$ cat config.mk
export PLATFORM = asap7
export DESIGN_NAME = tmds_channel_decoder
export DESIGN_NICKNAME = d
export VERILOG_FILES = /design/src/rtl/tmds_channel_decoder.sv
export SDC_FILE = /design/constraint.sdc
export NUM_CORES = 1
export LEC_CHECK = 0
export BUFFER_PORTS_ARGS = -buffer_cell BUFx2_ASAP7_75t_R
export CAP_MARGIN = 30
export CELL_PAD_IN_SITES_DETAIL_PLACEMENT = 1
export CELL_PAD_IN_SITES_GLOBAL_PLACEMENT = 1
export CORE_MARGIN = 2
export CORE_UTILIZATION = 39
export CORNER = TC
export CTS_BUF_LIST = BUFx16f_ASAP7_75t_R
export CTS_CLUSTER_DIAMETER = 30
export DETAILED_ROUTE_END_ITERATION = 8
export PLACE_DENSITY = 0.71
export SYNTH_ARGS = -nofsm -noshare
export SYNTH_HDL_FRONTEND = slang
export SYNTH_SLANG_ARGS = --single-unit
$ cat constraint.sdc
# times in ps, capacitances in fF
create_clock -name clk -period 410 [get_ports clk]
set_input_delay 41 -clock clk [delete_from_list [all_inputs] [get_ports clk]]
set_output_delay 41 -clock clk [all_outputs]
set_load 0.5 [all_outputs]
$ cat src/rtl/tmds_channel_decoder.sv
// TMDS receive lane: LSB-first deserialiser, token-based word alignment, 8b/C0C1 decode.
// Latency: outputs update on the edge sampling a word's last bit; no backpressure (free-running serial input).
module tmds_channel_decoder #(
    parameter int LOCK_COUNT = 4,
    parameter int MAX_GAP    = 2048
) (
    input  logic       clk,
    input  logic       rst,
    input  logic       serial_in,
    output logic [7:0] d_out,
    output logic       C0,
    output logic       C1,
    output logic       disp_enable,
    output logic       data_valid,
    output logic       locked
);

    localparam int CW = $clog2(LOCK_COUNT + 1);
    localparam int GW = (MAX_GAP > 1) ? $clog2(MAX_GAP) : 1;

    typedef enum logic [1:0] {S_HUNT, S_VERIFY, S_LOCKED} state_t;

    state_t          r_state, w_state_nxt;
    logic [9:0]      r_sr;
    logic [3:0]      r_bit_cnt;
    logic [3:0]      r_fill;
    logic [CW-1:0]   r_confirm;
    logic [GW-1:0]   r_gap;
    logic [7:0]      r_d;
    logic            r_c0, r_c1, r_de, r_dv, r_locked;

    logic [9:0]      w_word;
    logic            w_full, w_boundary, w_is_tok, w_gap_max, w_confirm_done;
    logic [1:0]      w_tok_code;
    logic            w_hunt_hit, w_ld_ctrl, w_ld_data, w_drop;

    function automatic logic [7:0] tmds_decode(input logic [9:0] w);
        logic [7:0] t;
        logic [7:0] d;
        t    = w[9] ? ~w[7:0] : w[7:0];
        d[0] = t[0];
        for (int i = 1; i < 8; i++)
            d[i] = w[8] ? (t[i] ^ t[i-1]) : ~(t[i] ^ t[i-1]);
        return d;
    endfunction

    // Candidate word includes the bit being sampled on this edge.
    assign w_word         = {serial_in, r_sr[9:1]};
    assign w_full         = (r_fill == 4'd9);
    assign w_boundary     = (r_bit_cnt == 4'd9);
    assign w_gap_max      = (r_gap == GW'(MAX_GAP - 1));
    assign w_confirm_done = (r_confirm == CW'(LOCK_COUNT - 1));

    always_comb begin
        w_is_tok   = 1'b1;
        w_tok_code = 2'b00;
        case (w_word)
            10'b1101010100: w_tok_code = 2'b00;
            10'b0010101011: w_tok_code = 2'b01;
            10'b0101010100: w_tok_code = 2'b10;
            10'b1010101011: w_tok_code = 2'b11;
            default:        w_is_tok   = 1'b0;
        endcase
    end

    always_ff @(posedge clk or posedge rst) begin
        if (rst) r_state <= S_HUNT;
        else     r_state <= w_state_nxt;
    end

    always_comb begin
        w_state_nxt = r_state;
        case (r_state)
            S_HUNT:   if (w_full && w_is_tok) w_state_nxt = S_VERIFY;
            S_VERIFY: if (w_boundary) w_state_nxt = !w_is_tok ? S_HUNT :
                                                    (w_confirm_done ? S_LOCKED : S_VERIFY);
            S_LOCKED: if (w_boundary && !w_is_tok && w_gap_max) w_state_nxt = S_HUNT;
            default:  w_state_nxt = S_HUNT;
        endcase
    end

    always_comb begin
        w_hunt_hit = (r_state == S_HUNT) && w_full && w_is_tok;
        w_ld_ctrl  = w_boundary && w_is_tok &&
                     (((r_state == S_VERIFY) && w_confirm_done) || (r_state == S_LOCKED));
        w_ld_data  = (r_state == S_LOCKED) && w_boundary && !w_is_tok && !w_gap_max;
        w_drop     = (r_state == S_LOCKED) && w_boundary && !w_is_tok && w_gap_max;
    end

    always_ff @(posedge clk or posedge rst) begin
        if (rst) begin
            r_sr      <= '0;
            r_bit_cnt <= '0;
            r_fill    <= '0;
            r_confirm <= '0;
            r_gap     <= '0;
            r_d       <= '0;
            r_c0      <= 1'b0;
            r_c1      <= 1'b0;
            r_de      <= 1'b0;
            r_dv      <= 1'b0;
            r_locked  <= 1'b0;
        end else begin
            r_sr      <= w_word;
            r_bit_cnt <= (w_hunt_hit || w_boundary) ? 4'd0 : r_bit_cnt + 4'd1;
            // Re-entering HUNT discards history so the first compare is a full fresh word.
            if (w_state_nxt == S_HUNT && r_state != S_HUNT) r_fill <= 4'd0;
            else if (!w_full)                               r_fill <= r_fill + 4'd1;
            if (w_hunt_hit)
                r_confirm <= CW'(1);
            else if (r_state == S_VERIFY && w_boundary && w_is_tok)
                r_confirm <= r_confirm + CW'(1);
            r_dv <= w_ld_ctrl || w_ld_data;
            if (w_ld_ctrl) begin
                r_gap    <= '0;
                r_de     <= 1'b0;
                r_c0     <= w_tok_code[0];
                r_c1     <= w_tok_code[1];
                r_d      <= 8'h00;
                r_locked <= 1'b1;
            end
            if (w_ld_data) begin
                r_gap <= r_gap + GW'(1);
                r_de  <= 1'b1;
                r_d   <= tmds_decode(w_word);
            end
            if (w_drop) begin
                r_locked <= 1'b0;
                r_de     <= 1'b0;
            end
        end
    end

    assign d_out       = r_d;
    assign C0          = r_c0;
    assign C1          = r_c1;
    assign disp_enable = r_de;
    assign data_valid  = r_dv;
    assign locked      = r_locked;

endmodule

==> metrics.cfg, run 1 <==
[cts]
cts.clk_slew.worst_paths_ps=13
cts-resized-gates=0
tritoncts=built
tritoncts_num_sinks=46
cts_buffer_count=5
ctsRootBufferMaster=BUFx16f_ASAP7_75t_R
cts_hold_buf=0
number_of_setup_buffers_added_after_cts=0
clockBufferDepth=2
htree_levels=2
worst_skew_pair_later_pin_latency_ps=41

[floorplanning]
fp-row-count=35
start_util_pct=40.1
coreArea_sq_um=90.8
dieWidth_microns=13.7
die-height_microns=13.7
ioPinCount=16
die-area_sq_um=187

[yosys]
syn_avg_cell_area_sq_um=0.151
synth_top_cell_area_share_pct=47.8
synth_cell_types=37
syn_inst=242
synthesis.yosys.warnings=1
synth.area.top_cells=DFFASRHQNx1_ASAP7_75t_R 48%, XNOR2x2_ASAP7_75t_R 7.9%, OR3x1_ASAP7_75t_R 4.8%, INVx1_ASAP7_75t_R 4.1%, NOR2x1_ASAP7_75t_R 3.6%
synth_top_cell_by_area=DFFASRHQNx1_ASAP7_75t_R
postSynthRegisterBits=46
syn_area_sq_um=36.5
synth_sequential_area_ratio_pct=47.8

[power]
switching_pwr_mw=0.106
power.clock.fraction_pct=41.4
p_per_area_mw_per_mm2=7990
power.internal_mw=0.235
p_comb_share_pct=21.7
power.ir.vdd_worst_uv=2950
totalPowerFinal_mw=0.341
sequentialPowerShare_pct=36.9
power_switching_share_pct=31.1
power.static_leakage_nw=29.9

[route]
dr_total_vias=2264
remaining_drc_errors=0
via_per_inst=6.07
initialDrtViolationCount=57
drt-pass1-iter-count=2
postRouteAntennaNets=0
wl_microns=633
avgRoutedWirePerCell_microns=1.70

[place]
port_buffers=15
detailed_place_hpwl_microns=475
globalplace.congestion=0.532

[layout]
postLayoutCoreUtil_pct=47.0
diodes=0
fin_nets=305
final_layout_size_suffix_gt1_share_pct=25.4
area_delta_synth_final_pct=17.2

[timing]
final_period_minus_worst_setup_slack_ps=354
hold_viol_final=0
rsz0062_at_grt=false
max_freq_mhz=2820
worst_clock_skew_ps=3.04
max-slew-margin-rel_pct=38.0
slew_violations=0
fin_crit_sh_pct=86.4
setup_viol=0
tightest_slew_ps=198
final.setup.tns_ps=0

[global_route]
gr-total-overflow=0
vias_in_the_first_global_route=2269
grt_use_total_pct=4.32
first_pass_grt_wire_length_microns=1050
grt_max_degree=47

[min_path]
hold-path-cell-count=1
worst_hold_path_type=primary input to flop

[setup_path]
crit_path_capture=r_gap[10]$_DFFE_PP0P_
regToRegStartpoint=r_bit_cnt[1]$_DFF_PP0_
path_max_fanout=13
reg_to_reg_endpoint=r_gap[10]$_DFFE_PP0P_
worst_setup_path_start_kind=flop
required_ps=429
critical_path_class=flop to flop
cp-startpoint=r_bit_cnt[1]$_DFF_PP0_
reg2reg_slack_ps=56
reg2regPathDepth=6
worstSetupEndpointType=flop
crit_arrival_ps=374

[status]
status=completed

[run]
drv.max_cap_violation_count=0

-- flip-flops by register name (all words and copies together) (netlist names) --
| register | count |
|---|---|
| r_sr | 9 |
| r_bit_cnt | 4 |
| C0 | 1 |
| C1 | 1 |
| r_confirm | 3 |
| r_gap | 11 |
| r_fill | 4 |
| data_valid | 1 |
| disp_enable | 1 |
| d_out | 8 |
| locked | 1 |
| r_state | 2 |
-- cell usage after synthesis --
library cell             instances
AO21x1_ASAP7_75t_R              10
AND2x2_ASAP7_75t_R               7
OA21x2_ASAP7_75t_R               5
NOR2x2_ASAP7_75t_R               1
AND5x1_ASAP7_75t_R               1
OA211x2_ASAP7_75t_R              2
INVx3_ASAP7_75t_R                1
BUFx6f_ASAP7_75t_R               2
OR3x1_ASAP7_75t_R               20
OAI22x1_ASAP7_75t_R              1
OR4x1_ASAP7_75t_R                5
TIEHIx1_ASAP7_75t_R              1
INVx1_ASAP7_75t_R               34
OA22x2_ASAP7_75t_R               1
OAI21x1_ASAP7_75t_R              5
AO32x1_ASAP7_75t_R               2
OA31x2_ASAP7_75t_R               1
DFFASRHQNx1_ASAP7_75t_R         46
AND3x1_ASAP7_75t_R              11
INVx2_ASAP7_75t_R                4
NOR3x1_ASAP7_75t_R               3
OR4x2_ASAP7_75t_R                1
OR5x1_ASAP7_75t_R                2
AOI21x1_ASAP7_75t_R              5
AOI221x1_ASAP7_75t_R             1
OR2x2_ASAP7_75t_R                4
NAND2x1_ASAP7_75t_R              9
BUFx2_ASAP7_75t_R                2
NOR2x1_ASAP7_75t_R              15
AO221x1_ASAP7_75t_R              4
XNOR2x2_ASAP7_75t_R             18
AND4x1_ASAP7_75t_R               2
AO21x2_ASAP7_75t_R               7
AOI22x1_ASAP7_75t_R              2
NOR3x2_ASAP7_75t_R               1
AO22x1_ASAP7_75t_R               3
BUFx3_ASAP7_75t_R                3
-- through the flow --
step                std cells  hold slack [ps]  worst slack, ps  cell area, sq um
floorplan                 287             30.6             93.1              38.4
global placement          365             52.1             61.1              40.9
detailed placement        365             52.4             57.0              40.9
CTS                       373             6.33             59.2              42.7
global route              373             6.03             50.0              42.7
finish                    373             6.83             55.6              42.7
-- worst max-delay path: stages, from the launching register on --
cell and delay, ps:
DFFASRHQNx1_ASAP7_75t_R 74, INVx2_ASAP7_75t_R 16, OR4x2_ASAP7_75t_R 59, OR4x1_ASAP7_75t_R 53, OR3x1_ASAP7_75t_R 65, OR4x1_ASAP7_75t_R 50, AOI21x1_ASAP7_75t_R 13
-- worst min-delay path by stage --
stage	slack [ps]	from	endpoint
detailed placement	52	serial_in	r_sr[9]$_DFF_PP0_
global route	6	serial_in	r_sr[9]$_DFF_PP0_
finish	7	serial_in	r_sr[9]$_DFF_PP0_
floorplan	31	serial_in	r_sr[9]$_DFF_PP0_
global placement	52	serial_in	r_sr[9]$_DFF_PP0_
CTS	6	serial_in	r_sr[9]$_DFF_PP0_
-- routing by layer --
layer  wire [microns]  share of wire [%]  up-vias  track usage [%]
M5                 19                3.0        0             1.32
M3                312                 49       71             8.50
M1                  -                  -      884                -
M2                264                 42     1295             10.1
M7                  0                  0        -                0
M6                  0                  0        0                0
M4                 37                5.8       14             1.21
-- kinds of logic (layout without fill, tap and decap cells) --
group                  count (synthesis)  after routing  synth area share (%)
XOR/XNOR                              18             18                  7.92
AND/OR/NAND/NOR                       82             82                  21.6
flip-flops                            46             46                  47.8
buffers and inverters                 46             62                  6.84
AO/OA/AOI/OAI                         49             49                  15.7
other                                  1             46                 0.120
-- area by class of cell --
cell class / instances / area (sq um)
inverters: 39 / 1.81
fillers: 584 / 48.1
clock buffers: 5 / 1.60
flip-flops and latches: 46 / 17.4
repair buffers: 15 / 1.09
multi-input cells: 149 / 16.5
clock inverters: 3 / 0.248
well taps: 70 / 2.04
tie cells: 46 / 2.01
-- power by group through the flow --
| stage | clock, mW | combinational, mW | sequential (mW) |
|---|---|---|---|
| finish | 0.141 | 0.0742 | 0.126 |
| floorplan | 0 | 0.0680 | 0.125 |
| detailed placement | 0 | 0.0738 | 0.128 |
| CTS | 0.143 | 0.0743 | 0.126 |
| global placement | 0 | 0.0725 | 0.127 |
| global route | 0.147 | 0.0778 | 0.127 |
-- cell usage in the layout (no fill, tap or decap), types with 2 or more instances in the layout --
master	n
AOI21x1_ASAP7_75t_R	5
NOR3x1_ASAP7_75t_R	3
AO22x1_ASAP7_75t_R	3
OR3x1_ASAP7_75t_R	20
INVx1_ASAP7_75t_R	33
AND3x1_ASAP7_75t_R	11
BUFx2_ASAP7_75t_R	15
AO32x1_ASAP7_75t_R	2
OA211x2_ASAP7_75t_R	2
AND4x1_ASAP7_75t_R	2
OR4x1_ASAP7_75t_R	5
TIEHIx1_ASAP7_75t_R	46
NOR2x1_ASAP7_75t_R	15
XNOR2x2_ASAP7_75t_R	18
AO221x1_ASAP7_75t_R	4
NAND2x1_ASAP7_75t_R	9
AOI22x1_ASAP7_75t_R	2
AND2x2_ASAP7_75t_R	7
AO21x2_ASAP7_75t_R	7
DFFASRHQNx1_ASAP7_75t_R	46
OAI21x1_ASAP7_75t_R	5
INVx2_ASAP7_75t_R	6
AO21x1_ASAP7_75t_R	10
OA21x2_ASAP7_75t_R	5
OR5x1_ASAP7_75t_R	2
OR2x2_ASAP7_75t_R	4
BUFx16f_ASAP7_75t_R	5
Note: power is estimated with default switching activity, not from simulation.
==> inputs of run 2 (changes only) <==
--- a/config.mk
+++ b/config.mk
@@ -9,6 +9,7 @@
 export CAP_MARGIN = 30
 export CELL_PAD_IN_SITES_DETAIL_PLACEMENT = 1
 export CELL_PAD_IN_SITES_GLOBAL_PLACEMENT = 1
+export CORE_ASPECT_RATIO = 0.5
 export CORE_MARGIN = 2
 export CORE_UTILIZATION = 39
 export CORNER = TC
==> run 2 against run 1 <==
Sequential share of layout area increased by 0.71 points. Final area decreased by 1.7%. Maximum frequency decreased by 0.83%. Sequential power about the same. Sequential cell count unchanged. Clock power decreased by 3%. Setup slack got worse by 3.0 ps. Largest cell class unchanged. Largest power group unchanged.
==> metrics.cfg, run 2 (same netlist as run 1, synthesis figures left out) <==
[global_route]
gr-total-overflow=0
global_route.usage.m2_pct=9.10
grt_use_total_pct=4.15
grt_max_degree=47
first_pass_grt_wire_length_microns=1060
vias_in_the_first_global_route=2210
m4_track_demand_over_resource_pct=1.57
use_m3_pct=8.25
busiest_metal_layer_after_global_routing=M2

[timing]
final_period_minus_worst_setup_slack_ps=357
tightest_slew_ps=203
worst_clock_skew_ps=2.64
hold_viol_final=0
fin_crit_sh_pct=87.2
max_freq_mhz=2800
setup_viol=0
final.setup.tns_ps=0
postLayoutSetupSlackWorst_ps=52.6
slew_violations=0
max-slew-margin-rel_pct=36.6
rsz0062_at_grt=false

[cts]
ctsRootBufferMaster=BUFx16f_ASAP7_75t_R
cts_hold_buf=0
cts_buffer_count=5
number_of_setup_buffers_added_after_cts=0
clockBufferDepth=2
tritoncts=built
cts-resized-gates=0
htree_levels=2
worst_skew_pair_later_pin_latency_ps=41
cts.clk_slew.worst_paths_ps=11
tritoncts_num_sinks=46

[layout]
commonest_cells_after_routing_fill_and_taps_aside=46 x DFFASRHQNx1_ASAP7_75t_R, 46 x TIEHIx1_ASAP7_75t_R, 34 x INVx1_ASAP7_75t_R, 20 x OR3x1_ASAP7_75t_R, 18 x XNOR2x2_ASAP7_75t_R
finished_cell_area_sq_um=42.0
max_reg_flops=11
fin_nets=305
area_delta_synth_final_pct=15.2
diodes=0
registers.top_by_ff_count=r_gap
final_layout_size_suffix_gt1_share_pct=25.1

[floorplanning]
dieWidth_microns=17.7
ioPinCount=16
die-area_sq_um=191
fp-row-count=24
coreArea_sq_um=88.2
die-height_microns=10.8
start_util_pct=41.3

[place]
port_buffers=15
detailed_place_hpwl_microns=480
worst_case_setup_slack_after_placement_ps=52.7
post_dp_cell_area_sq_um=40.2
globalplace.congestion=0.540

[power]
power.static_leakage_nw=29.8
p_per_area_mw_per_mm2=8010
power.ir.vdd_worst_uv=2240

[route]
drt-pass1-iter-count=2
initialDrtViolationCount=38
avgRoutedWirePerCell_microns=1.85
via_per_inst=6.62
dr_total_vias=2324
postRouteAntennaNets=0
remaining_drc_errors=0
wl_microns=651

[setup_path]
crit_arrival_ps=377
worstSetupEndpointType=flop
path_max_fanout=13
worst_setup_path_start_kind=flop
required_ps=429
critical_path_class=flop to flop
reg2reg_slack_ps=53

[status]
status=completed

[run]
drv.max_cap_violation_count=0

[min_path]
worst_hold_path_type=primary input to flop

run 2: cell types whose count changed in the layout (fill, tap and decap cells not counted):
cell               before  now
INVx1_ASAP7_75t_R      33   34
INVx2_ASAP7_75t_R       6    7
INVx4_ASAP7_75t_R       1    0
INVx5_ASAP7_75t_R       1    0
run 2: per-layer routing:
| layer | wire (microns) | share of wire, % |
|---|---|---|
| M7 | 0 | 0 |
| M5 | 14 | 2.2 |
| M6 | 0 | 0 |
| M3 | 325 | 50 |
| M4 | 30 | 4.6 |
| M2 | 281 | 43 |
run 2: report_power, final:
part,internal [mW],switching (mW),leakage [nW]
Clock,0.0858,0.0510,2.69
Combinational,0.0390,0.0346,19.9
Sequential,0.109,0.0172,7.21
run 2: through the flow:
stage	power, mW	cells	hold WS (ps)	utilization (%)
after floorplan	0.193	287	30.6	-
after global placement	0.199	343	52.0	45.6
after detailed placement	0.201	343	52.0	45.6
after CTS	0.338	351	6.62	47.6
after global routing	0.348	351	6.88	47.6
final	0.336	351	7.93	47.6
run 2: worst max-delay path, cell delays in order (launching register included):
cell                     delay (ps)
DFFASRHQNx1_ASAP7_75t_R          73
INVx2_ASAP7_75t_R                16
OR4x2_ASAP7_75t_R                61
OR4x1_ASAP7_75t_R                53
OR3x1_ASAP7_75t_R                66
OR4x1_ASAP7_75t_R                50
AOI21x1_ASAP7_75t_R              13
run 2: cell type report:
| cell class | count | area, sq um |
|---|---|---|
| fill | 550 | 46.2 |
| sequential | 46 | 17.4 |
| multi-input combinational | 149 | 16.5 |
| tie | 46 | 2.01 |
| inverter | 39 | 1.81 |
| clock buffer | 5 | 1.60 |
| tap | 48 | 1.40 |
| timing repair buffer | 15 | 1.09 |
| clock inverter | 3 | 0.160 |
run 2: final timing paths:
kind / start / end / depth (start not counted)
worst min register to register: C1$_DFFE_PP0P_ / C1$_DFFE_PP0P_ / 1
min in group asynchronous: rst / C1$_DFFE_PP0P_ / 2
max in group asynchronous: rst / r_gap[8]$_DFFE_PP0P_ / 2
worst max register to register: r_bit_cnt[2]$_DFF_PP0_ / r_gap[10]$_DFFE_PP0P_ / 6
worst min-delay path: serial_in / r_sr[9]$_DFF_PP0_ / 1
worst max-delay path: r_bit_cnt[2]$_DFF_PP0_ / r_gap[10]$_DFFE_PP0P_ / 6
==> inputs of run 3 (changes only) <==
--- a/config.mk
+++ b/config.mk
@@ -7,16 +7,14 @@
 export LEC_CHECK = 0
 export BUFFER_PORTS_ARGS = -buffer_cell BUFx2_ASAP7_75t_R
 export CAP_MARGIN = 30
-export CELL_PAD_IN_SITES_DETAIL_PLACEMENT = 1
-export CELL_PAD_IN_SITES_GLOBAL_PLACEMENT = 1
 export CORE_ASPECT_RATIO = 0.5
-export CORE_MARGIN = 2
+export CORE_MARGIN = 2.5
 export CORE_UTILIZATION = 39
 export CORNER = TC
 export CTS_BUF_LIST = BUFx16f_ASAP7_75t_R
 export CTS_CLUSTER_DIAMETER = 30
 export DETAILED_ROUTE_END_ITERATION = 8
-export PLACE_DENSITY = 0.71
+export PLACE_DENSITY = 0.62
 export SYNTH_ARGS = -nofsm -noshare
 export SYNTH_HDL_FRONTEND = slang
 export SYNTH_SLANG_ARGS = --single-unit
==> run 3 against run 2 <==
Global-route usage shrank 0.49 points. Via count grew 0.65%. Highest routed layer unchanged. Core utilization is essentially flat. Die area grew 15%. Critical path depth is the same. Register-to-register slack gained 3 ps. Maximum frequency grew 0.81%. Cell count is the same. Final area is essentially flat. Clock power is essentially flat.
==> metrics.cfg, run 3 (same netlist as run 1, synthesis figures left out) <==
[setup_path]
worst_setup_path_start_kind=flop
required_ps=429
critical_path_class=flop to flop
crit_arrival_ps=374
worstSetupEndpointType=flop
reg2regPathDepth=6
path_max_fanout=13

[cts]
cts_hold_buf=0
number_of_setup_buffers_added_after_cts=0
worst_skew_pair_later_pin_latency_ps=42
cts.clk_slew.worst_paths_ps=12
cts-resized-gates=0
ctsRootBufferMaster=BUFx16f_ASAP7_75t_R
clockBufferDepth=2
tritoncts_num_sinks=46
cts_buffer_count=5
htree_levels=2
tritoncts=built

[route]
postRouteAntennaNets=0
avgRoutedWirePerCell_microns=1.79
dr_wl_m4_microns=45
m2_wirelength_microns=251
remaining_drc_errors=0
dr_total_vias=2339
drt-pass1-iter-count=2
wl_microns=630
initialDrtViolationCount=80
m3WireLength_microns=313
via_per_inst=6.66

[floorplanning]
fp-row-count=24
die-height_microns=11.8
coreArea_sq_um=88.2
start_util_pct=41.3
dieWidth_microns=18.7
ioPinCount=16
die-area_sq_um=221

[status]
status=completed

[global_route]
grt_use_total_pct=3.65
vias_in_the_first_global_route=2107
gr-total-overflow=0
grt_max_degree=47
first_pass_grt_wire_length_microns=1040

[timing]
final.setup.tns_ps=0
fin_crit_sh_pct=86.5
tightest_slew_ps=199
worst_clock_skew_ps=3.43
max_freq_mhz=2820
setup_viol=0
rsz0062_at_grt=false
finalHoldWorstSlack_ps=7.86
slew_violations=0
hold_viol_final=0
max-slew-margin-rel_pct=37.7
postLayoutSetupSlackWorst_ps=55.5
final_period_minus_worst_setup_slack_ps=354

[layout]
commonest_cells_after_routing_fill_and_taps_aside=46 x DFFASRHQNx1_ASAP7_75t_R, 46 x TIEHIx1_ASAP7_75t_R, 33 x INVx1_ASAP7_75t_R, 20 x OR3x1_ASAP7_75t_R, 18 x XNOR2x2_ASAP7_75t_R
postLayoutCoreUtil_pct=47.6
diodes=0
finalNonFillerCells=351
max_reg_flops=11
final_layout_size_suffix_gt1_share_pct=25.4
layout.filler_cells=427
fin_nets=305
area_delta_synth_final_pct=15.2
registers.top_by_ff_count=r_gap

[place]
port_buffers=15
globalplace.congestion=0.528
numPlacedInstances=343
worst_case_setup_slack_after_placement_ps=55.3
detailed_place_hpwl_microns=473

[power]
power.static_leakage_nw=29.8
power.ir.vdd_worst_uv=2540
p_per_area_mw_per_mm2=8020

[run]
drv.max_cap_violation_count=0

[min_path]
worst_hold_path_type=primary input to flop
hold-path-cell-count=1

-- run 3: cell types whose count changed in the layout (fill, tap and decap cells not counted) --
cell	previous run	this run
INVx1_ASAP7_75t_R	34	33
INVx2_ASAP7_75t_R	7	8
-- run 3: final timing paths --
kind | slack, ps | from | to
max in group asynchronous | 322 | rst | disp_enable$_DFFE_PP0P_
min reg2reg | 58 | C1$_DFFE_PP0P_ | C1$_DFFE_PP0P_
max reg2reg | 56 | r_bit_cnt[1]$_DFF_PP0_ | r_gap[10]$_DFFE_PP0P_
max | 56 | r_bit_cnt[1]$_DFF_PP0_ | r_gap[10]$_DFFE_PP0P_
min | 8 | serial_in | r_sr[9]$_DFF_PP0_
min in group asynchronous | 45 | rst | C0$_DFFE_PP0P_
-- run 3: power by group --
group	leakage [nW]	total (mW)	internal (mW)	switching, mW
clock network	2.71	0.138	0.0860	0.0517
logic	19.9	0.0735	0.0390	0.0345
registers	7.21	0.126	0.109	0.0173
-- run 3: cell type report --
cell class              count  area, sq um  share of cell area, %
clock buffers               5         1.60                   3.82
clock inverters             3        0.175                  0.417
inverters                  39         1.81                   4.30
multi-input cells         149         16.5                   39.2
flip-flops and latches     46         17.4                   41.5
well taps                  48         1.40                   3.33
tie cells                  46         2.01                   4.79
repair buffers             15         1.09                   2.60
-- run 3: through the flow --
| stage | power, mW | instance area [sq um] |
|---|---|---|
| 2_1_floorplan | 0.193 | 38.4 |
| 3_3_place_gp | 0.199 | 40.2 |
| 3_5_place_dp | 0.201 | 40.2 |
| 4_1_cts | 0.339 | 42.0 |
| 5_1_grt | 0.349 | 42.0 |
| 6_report | 0.337 | 42.0 |
-- run 3: worst max-delay path: stages (launching register included) --
cell and delay (ps):
DFFASRHQNx1_ASAP7_75t_R 75, INVx2_ASAP7_75t_R 16, OR4x2_ASAP7_75t_R 58, OR4x1_ASAP7_75t_R 54, OR3x1_ASAP7_75t_R 65, OR4x1_ASAP7_75t_R 49
AOI21x1_ASAP7_75t_R 13
-- run 3: layer usage --
metal  vias up  share of wire, %  GRT usage (%)
M1         884                 -              -
M2        1354                40           8.09
M3          83                50           7.00
M4          18               7.1           1.54
M5           0               3.0           1.15
M6           0                 0              0
M7           -                 0              0
